### config.mk
export PLATFORM = asap7
export DESIGN_NAME = sr_cmd_conditioner
export DESIGN_NICKNAME = d
export VERILOG_FILES = /design/src/rtl/sr_cmd_conditioner_pkg.sv /design/src/rtl/sr_cmd_conditioner_debounce.sv /design/src/rtl/sr_cmd_conditioner.sv
export SDC_FILE = /design/constraint.sdc
export NUM_CORES = 1
export LEC_CHECK = 0
export ABC_AREA = 0
export BUFFER_PORTS_ARGS = -buffer_cell BUFx3_ASAP7_75t_R
export CAP_MARGIN = 20
export CORE_AREA = 1 1 7.5 7.7
export CORNER = WC
export DETAILED_ROUTE_END_ITERATION = 8
export DIE_AREA = 0 0 8.5 8.7
export PLACE_DENSITY = 0.59
export SETUP_SLACK_MARGIN = 20.0
export SLEW_MARGIN = 20
export SYNTH_ARGS = -nofsm -noshare
export SYNTH_HDL_FRONTEND = slang
export SYNTH_SLANG_ARGS = --single-unit
export TNS_END_PERCENT = 100
### constraint.sdc
# times in ps, capacitances in fF
create_clock -name i_clk -period 410 [get_ports i_clk]
set_input_delay 102.5 -clock i_clk [delete_from_list [all_inputs] [get_ports i_clk]]
set_output_delay 102.5 -clock i_clk [all_outputs]
set_load 2 [all_outputs]
### src/rtl/sr_cmd_conditioner_pkg.sv
// sr_cmd_conditioner_pkg
//   Shared definitions for the SR command conditioner: arbiter FSM state
//   encodings and default debounce / lockout lengths.
package sr_cmd_conditioner_pkg;

  typedef enum logic {
    ST_IDLE = 1'b0,
    ST_GAP  = 1'b1
  } state_t;

  localparam int DEF_DEB_CYCLES = 16;
  localparam int DEF_GAP_CYCLES = 4;

endpackage

### src/rtl/sr_cmd_conditioner_debounce.sv
// sr_cmd_conditioner_debounce
//   One request channel: 2-flop synchroniser, mismatch counter, filtered
//   level and a registered one-cycle pulse on each filtered rising edge.
// Ports
//   i_clk   system clock
//   i_rst   synchronous active-high reset
//   i_btn   raw asynchronous button level
//   o_rise  one-cycle pulse when the filtered level goes 0->1
module sr_cmd_conditioner_debounce #(
  parameter int DEB_CYCLES = 16
) (
  input  logic i_clk,
  input  logic i_rst,
  input  logic i_btn,
  output logic o_rise
);

  localparam int CW = $clog2(DEB_CYCLES + 1);

  logic          r_sync1;
  logic          r_sync2;
  logic          r_level;
  logic          r_rise;
  logic [CW-1:0] r_cnt;

  always_ff @(posedge i_clk) begin
    if (i_rst) begin
      r_sync1 <= 1'b0;
      r_sync2 <= 1'b0;
      r_level <= 1'b0;
      r_rise  <= 1'b0;
      r_cnt   <= '0;
    end else begin
      r_sync1 <= i_btn;
      r_sync2 <= r_sync1;
      r_rise  <= 1'b0;
      if (r_sync2 == r_level) begin
        r_cnt <= '0;
      end else if (r_cnt == CW'(DEB_CYCLES - 1)) begin
        // this cycle is the DEB_CYCLES-th consecutive mismatch
        r_level <= ~r_level;
        r_rise  <= ~r_level;
        r_cnt   <= '0;
      end else begin
        r_cnt <= r_cnt + CW'(1);
      end
    end
  end

  assign o_rise = r_rise;

endmodule

### src/rtl/sr_cmd_conditioner.sv
// sr_cmd_conditioner
//   Turns two bouncing button lines into clean, mutually exclusive,
//   single-cycle set/reset pulses for an SR flip-flop, with a lockout
//   window after every issued command.
// Ports
//   i_clk       system clock
//   i_rst       synchronous active-high reset
//   i_set_btn   raw set request
//   i_clr_btn   raw clear request
//   o_s         one-cycle set pulse
//   o_r         one-cycle reset pulse
//   o_busy      command pending, issuing or in lockout
//   o_conflict  one-cycle pulse when both requests were pending together
module sr_cmd_conditioner
  import sr_cmd_conditioner_pkg::*;
#(
  parameter int DEB_CYCLES   = DEF_DEB_CYCLES,
  parameter int GAP_CYCLES   = DEF_GAP_CYCLES,
  parameter bit CLR_PRIORITY = 1'b1
) (
  input  logic i_clk,
  input  logic i_rst,
  input  logic i_set_btn,
  input  logic i_clr_btn,
  output logic o_s,
  output logic o_r,
  output logic o_busy,
  output logic o_conflict
);

  localparam int GW = $clog2(GAP_CYCLES + 1);

  logic          w_set_rise;
  logic          w_clr_rise;
  logic          w_idle;
  logic          w_both;
  logic          w_issue_set;
  logic          w_issue_clr;
  logic          w_issue;
  logic          w_pend_set_nxt;
  logic          w_pend_clr_nxt;
  state_t        w_state_nxt;

  state_t        r_state;
  logic [GW-1:0] r_gap;
  logic          r_pend_set;
  logic          r_pend_clr;
  logic          r_s;
  logic          r_r;
  logic          r_busy;
  logic          r_conflict;

  sr_cmd_conditioner_debounce #(.DEB_CYCLES(DEB_CYCLES)) u_deb_set (
    .i_clk  (i_clk),
    .i_rst  (i_rst),
    .i_btn  (i_set_btn),
    .o_rise (w_set_rise)
  );

  sr_cmd_conditioner_debounce #(.DEB_CYCLES(DEB_CYCLES)) u_deb_clr (
    .i_clk  (i_clk),
    .i_rst  (i_rst),
    .i_btn  (i_clr_btn),
    .o_rise (w_clr_rise)
  );

  // Arbitration: only from IDLE; on a tie the priority channel wins and
  // the other pending bit is discarded along with it.
  assign w_idle      = (r_state == ST_IDLE);
  assign w_both      = r_pend_set & r_pend_clr;
  assign w_issue_clr = w_idle & r_pend_clr & (~r_pend_set | CLR_PRIORITY);
  assign w_issue_set = w_idle & r_pend_set & ~w_issue_clr;
  assign w_issue     = w_issue_set | w_issue_clr;

  // Any issue clears both bits (winner served, loser dropped); a new rise
  // always lands, including during GAP.
  assign w_pend_set_nxt = w_set_rise | (r_pend_set & ~w_issue);
  assign w_pend_clr_nxt = w_clr_rise | (r_pend_clr & ~w_issue);

  always_comb begin
    w_state_nxt = r_state;
    if (w_issue)
      w_state_nxt = ST_GAP;
    else if (r_state == ST_GAP && r_gap == GW'(1))
      w_state_nxt = ST_IDLE;
  end

  always_ff @(posedge i_clk) begin
    if (i_rst) begin
      r_state    <= ST_IDLE;
      r_gap      <= '0;
      r_pend_set <= 1'b0;
      r_pend_clr <= 1'b0;
      r_s        <= 1'b0;
      r_r        <= 1'b0;
      r_busy     <= 1'b0;
      r_conflict <= 1'b0;
    end else begin
      r_state    <= w_state_nxt;
      r_pend_set <= w_pend_set_nxt;
      r_pend_clr <= w_pend_clr_nxt;
      r_s        <= w_issue_set;
      r_r        <= w_issue_clr;
      r_conflict <= w_issue & w_both;
      // busy reflects the state being entered so it lines up with o_s/o_r
      r_busy     <= (w_state_nxt != ST_IDLE) | w_pend_set_nxt | w_pend_clr_nxt;
      if (w_issue)
        r_gap <= GW'(GAP_CYCLES);
      else if (r_state == ST_GAP)
        r_gap <= r_gap - GW'(1);
    end
  end

  assign o_s        = r_s;
  assign o_r        = r_r;
  assign o_busy     = r_busy;
  assign o_conflict = r_conflict;

endmodule

==> results of run 1 <==
-- power by group through the flow --
stage / Sequential (mW) / Clock (mW) / Combinational, mW
final: 0.0642 / 0.0272 / 0.00331
after global routing: 0.0644 / 0.0302 / 0.00351
after CTS: 0.0643 / 0.0281 / 0.00335
after detailed placement: 0.0669 / 0 / 0.00334
after global placement: 0.0669 / 0 / 0.00330
after floorplan: 0.0669 / 0 / 0.00286
-- cells by family after synthesis --
family,share of synthesized area (%)
AO/OA/AOI/OAI,11.5
XOR/XNOR,5.03
buffers and inverters,7.96
flip-flops,51.2
AND/OR/NAND/NOR,24.2
-- layout make-up --
cell class,instances,area (sq um)
well taps,48,1.40
repair buffers,8,0.685
fillers,208,23.8
clock buffers,4,0.335
inverters,16,0.729
multi-input cells,60,6.50
flip-flops and latches,28,8.16
-- metal layers --
layer  vias to the layer above  part of all wire (%)
M1                         364                     -
M2                         395                    47
M3                          16                    45
M4                           4                   5.7
M5                           0                   1.1
M6                           0                     0
M7                           -                     0
-- final timing paths --
kind / from / cells past startpoint / endpoint / slack, ps
hold / removal: i_set_btn / 2 / u_deb_set.r_sync1 / 41
hold reg to reg: u_deb_set.r_sync1 / 1 / u_deb_set.r_sync2 / 65
setup reg to reg: u_deb_clr.r_cnt[0] / 4 / u_deb_clr.o_rise / 90
setup / recovery: u_deb_clr.r_cnt[0] / 4 / u_deb_clr.o_rise / 90
-- cell usage after synthesis --
master,number,share of area (%)
AND5x2,2,3.7
OR2x2,2,1.1
XOR2x2,4,4.0
OA211x2,3,2.2
INVx1,14,3.8
BUFx6f,2,1.8
INVx2,2,0.73
BUFx2,1,0.46
OR3x1,3,1.6
NAND2x1,7,3.8
AND4x1,3,1.9
OA21x2,2,1.3
AOI21x1,3,2.2
XNOR2x2,1,1.0
AND3x1,10,5.5
NOR2x1,7,3.8
OAI21x1,5,3.7
AO21x1,2,1.1
AOI211x1,1,1.1
AND2x2,5,2.7
BUFx3,2,1.1
DFFHQNx1,28,51
-- per-stage QoR --
stage / utilization [%] / cell area [sq um]
finish: 42.8 / 17.8
global route: 42.8 / 17.8
CTS: 42.8 / 17.8
detailed placement: 42.0 / 17.5
global placement: 42.0 / 17.5
floorplan: - / 15.9
-- cell usage in the layout (no fill, tap or decap), types with 3 or more instances in the layout --
| cell | instances |
|---|---|
| AND2x2 | 5 |
| AND3x1 | 10 |
| AND4x1 | 3 |
| AOI21x1 | 3 |
| BUFx2 | 4 |
| BUFx3 | 7 |
| DFFHQNx1 | 28 |
| INVx1 | 14 |
| NAND2x1 | 7 |
| NOR2x1 | 7 |
| OA211x2 | 3 |
| OAI21x1 | 5 |
| OR3x1 | 3 |
| XOR2x2 | 4 |
-- worst max-delay path: stages (launching register included) --
cell and delay (ps):
DFFHQNx1 113, OR3x1 65, OR2x2 50, INVx1 19, AND5x2 59
==> impl_metrics.tcl, run 1 <==
set metrics [dict create \
    combPwrFrac_pct 3.5 \
    cts_buffers 3 \
    crit_fanout 5 \
    rsz0062_at_grt "false" \
    firstDrtPassIters 2 \
    busiest_layer "M2" \
    grt_max_degree 16 \
    syn-mean-instance-area_sq_um 0.146 \
    area_growth_pct 11.8 \
    synthDistinctLibCells 22 \
    core_sq_um 41.6 \
    dp_cells 160 \
    first_iter_violations 6 \
    clk_pin_slew_ps 69 \
    m2Wirelength_um 82 \
    drt_wl_total_um 175 \
    cp.arrival_ps 382 \
    drive_gt1_share_pct 28.4 \
    start_kind "register" \
    drc_errors 0 \
    finalNonFillerCells 164 \
    p_int_mw 0.0746 \
    slew_viol_final 0 \
    overflow 0 \
    routedWlPerCell_um 1.07 \
    final_antenna_net_count 0 \
    pwr-share-seq_pct 67.8 \
    wl_m3_um 78 \
    portBuffers 7 \
    vias_per_cell 4.75 \
    htree_levels 1 \
    crit_required_ps 472 \
    end_kind "register" \
    p_sw_mw 0.0200 \
    syn_nets 113 \
    ys_warn_count 1 \
    hpwl_um 139 \
    fin_nets 121 \
    fin_crit_ps 320 \
    min_path_type "primary input to register" \
    cts_setup_buffers 0 \
    clock_power_share_pct 28.7 \
    n_antenna_cell 0 \
    grtUsagem2_pct 8.14 \
    die_width_um 8.50 \
    tightest_slew_ps 86.4 \
    max_freq_mhz 3130 \
    die_area_sq_um 74.0 \
    ys_seq_area_share_pct 51.2 \
    cts_root_buffer "BUFx2" \
    cts_tree "built" \
    hold_buffers 0 \
    cts_resized 0 \
    setup_viol 0 \
    wl_m4_um 10 \
    grt_util_m3_pct 5.98 \
    cts.sinks 28 \
    start_util_pct 38.3 \
    grt_usage_pct 3.42 \
    syn_area_sq_um 15.9 \
    grt_pass1_wl_um 324 \
    critPathKind "register to register" \
    p_sw_share_pct 21.1 \
    num_rows 24 \
    ios 8 \
    grt_pass1_vias 777 \
    p_per_area_nw_per_um2 5320 \
    die_y_um 8.70 \
    slew_headroom_pct 73.0 \
    reg_top3 "u_deb_clr.r_cnt: 5 flops, u_deb_set.r_cnt: 5 flops, r_gap: 3 flops" \
    ys_ff_latch 28 \
    power_mw 0.0948 \
    dp_slack_ps 93.7 \
    status "completed" \
    skew_ps 7.59 \
    hold_viol_final 0 \
    clockBufferDepth 2 \
    insertion_delay_ps 76 \
    hold_ws_ps 40.8 \
    drv_cap 0 \
    period_share_pct 78.0 \
    peakVddDrop_v 0.000891 \
    finalSetupTns_ps 0 \
    timing.final.ws_setup_ps 90.2 \
    vias 779 \
    leakage_nw 215 \
    gr-usage-m4_pct 1.22 \
    syn_inst 109 \
    gp_congestion 0.476 \
]
No activity file was read; power rests on OpenSTA's default activity.
==> run 2: changes to the inputs <==
==> constraint.sdc (replaced) <==
# times in ps, capacitances in fF
create_clock -name i_clk -period 305 [get_ports i_clk]
set_input_delay 76.25 -clock i_clk [delete_from_list [all_inputs] [get_ports i_clk]]
set_output_delay 76.25 -clock i_clk [all_outputs]
set_load 2 [all_outputs]
==> impl_metrics.tcl, run 2 (same netlist as run 1, synthesis figures left out) <==
set metrics [dict create \
    status "completed" \
    cts.sinks 28 \
    period_share_pct 92.5 \
    clockBufferDepth 2 \
    crit_chain "INVx1 > BUFx3" \
    grt_usage_pct 3.45 \
    fin_nets 134 \
    crit_fanout 1 \
    dpl-instance-area_sq_um 18.0 \
    skew_ps 6.81 \
    peakVddDrop_v 0.00135 \
    area_growth_pct 17.2 \
    cpLargestDelayFamily "flip-flops" \
    cts_buffers 3 \
    vias 872 \
    crit_required_ps 229 \
    vias_per_cell 4.95 \
    die_area_sq_um 74.0 \
    fillerInstances 210 \
    ios 8 \
    cts_tree "built" \
    setup_viol 0 \
    drv_cap 0 \
    drive_gt1_share_pct 36.7 \
    start_util_pct 38.3 \
    cts_root_buffer "BUFx2" \
    critPathKind "register to output port" \
    wl_m3_um 90 \
    p_per_area_nw_per_um2 6530 \
    grt_pass1_vias 888 \
    finalNonFillerCells 176 \
    slew_viol_final 0 \
    overflow 0 \
    fin_crit_ps 282 \
    layout_common_cells "DFFHQNx1, BUFx2, INVx1, AND3x1" \
    min_path_type "primary input to register" \
    gp_congestion 0.477 \
    slew_headroom_pct 73.0 \
    final_common_cell "DFFHQNx1" \
    rsz0062_at_grt "true" \
    routedWlPerCell_um 1.06 \
    clk_pin_slew_ps 65 \
    end_kind "output port" \
    die_width_um 8.50 \
    first_iter_violations 10 \
    portBuffers 7 \
    cp_slowest_stage_delay_ps 87 \
    final_antenna_net_count 0 \
    grt_pass1_wl_um 326 \
    leakage_nw 234 \
    cp_slowest_cell "DFFHQNx1" \
    cp.arrival_ps 206 \
    max_freq_mhz 3540 \
    start_kind "register" \
    wl_m4_um 12 \
    reg_top3 "u_deb_clr.r_cnt: 5 flops, u_deb_set.r_cnt: 5 flops, r_gap: 3 flops" \
    firstDrtPassIters 2 \
    tightest_slew_ps 86.4 \
    insertion_delay_ps 73 \
    num_rows 24 \
    hpwl_um 136 \
    drc_errors 0 \
    die_y_um 8.70 \
    dp_cells 167 \
    core_sq_um 41.6 \
    m2Wirelength_um 80 \
    hold_buffers 0 \
    drt_wl_total_um 187 \
    grt_max_degree 16 \
    hold_viol_final 0 \
    htree_levels 1 \
    n_antenna_cell 0 \
    final_area_sq_um 18.7 \
    critical_path_buf_inv_count 2 \
]
==> run 2: cell types whose count changed in the layout (fill, tap and decap cells not counted), sizes merged <==
cell,before,now
BUF,12,24
==> run 2: worst paths after layout <==
| kind | from | endpoint | cells after the start | slack [ps] |
|---|---|---|---|---|
| worst max-delay path | o_conflict | o_conflict | 2 | 23 |
| worst min-delay path | i_clr_btn | u_deb_clr.r_sync1 | 2 | 17 |
| worst max register to register | u_deb_set.r_level | u_deb_set.r_cnt[4] | 3 | 30 |
| worst min register to register | u_deb_clr.r_sync1 | u_deb_clr.r_sync2 | 1 | 71 |
==> run 2: worst register-to-register path: stages (launching register included) <==
cell and delay, ps:
DFFHQNx1 112, XOR2x2 68, AND2x2 37, AND3x1 38
==> run 2: layer usage <==
metal | track usage, % | share of wire (%) | vias to the layer above
M1 | - | - | 389
M2 | 6.86 | 43 | 465
M3 | 6.87 | 48 | 14
M4 | 1.75 | 6.4 | 4
M5 | 1.39 | 1.6 | 0
M6 | 0 | 0 | 0
M7 | 0 | 0 | -
==> run 2: report_power, final <==
group,total [mW],switching (mW),internal (mW)
registers,0.0861,0.000465,0.0856
clock network,0.0308,0.0227,0.00802
logic,0.00503,0.00257,0.00230
total,0.122,0.0258,0.0959
==> run 2: per-stage QoR <==
stage | worst slack, ps | total power [mW] | hold WS [ps] | util, % | setup TNS (ps)
after floorplan | -2.15 | 0.0937 | 71.7 | - | -3.67
after global placement | 20.8 | 0.0947 | 71.8 | 43.2 | 0
after detailed placement | 17.1 | 0.0948 | 72.9 | 43.2 | 0
after CTS | 18.3 | 0.123 | 14.5 | 44.3 | 0
after global routing | 10.4 | 0.126 | 10.1 | 44.9 | 0
final | 22.9 | 0.122 | 17.3 | 44.9 | 0
==> run 2: cell type report <==
class,instances,area (sq um),share of cell area [%]
sequential,28,8.16,43.7
multi-input combinational,60,6.50,34.8
timing repair buffer,21,1.63,8.74
tap,48,1.40,7.49
inverter,16,0.758,4.06
clock buffer,3,0.219,1.17
==> run 2: what timing repair did <==
action                                  CTS  global route
endpoints found under the setup margin    4             6
pin swaps                                 2             5
setup buffers                             3             3
resized for setup                         0             2
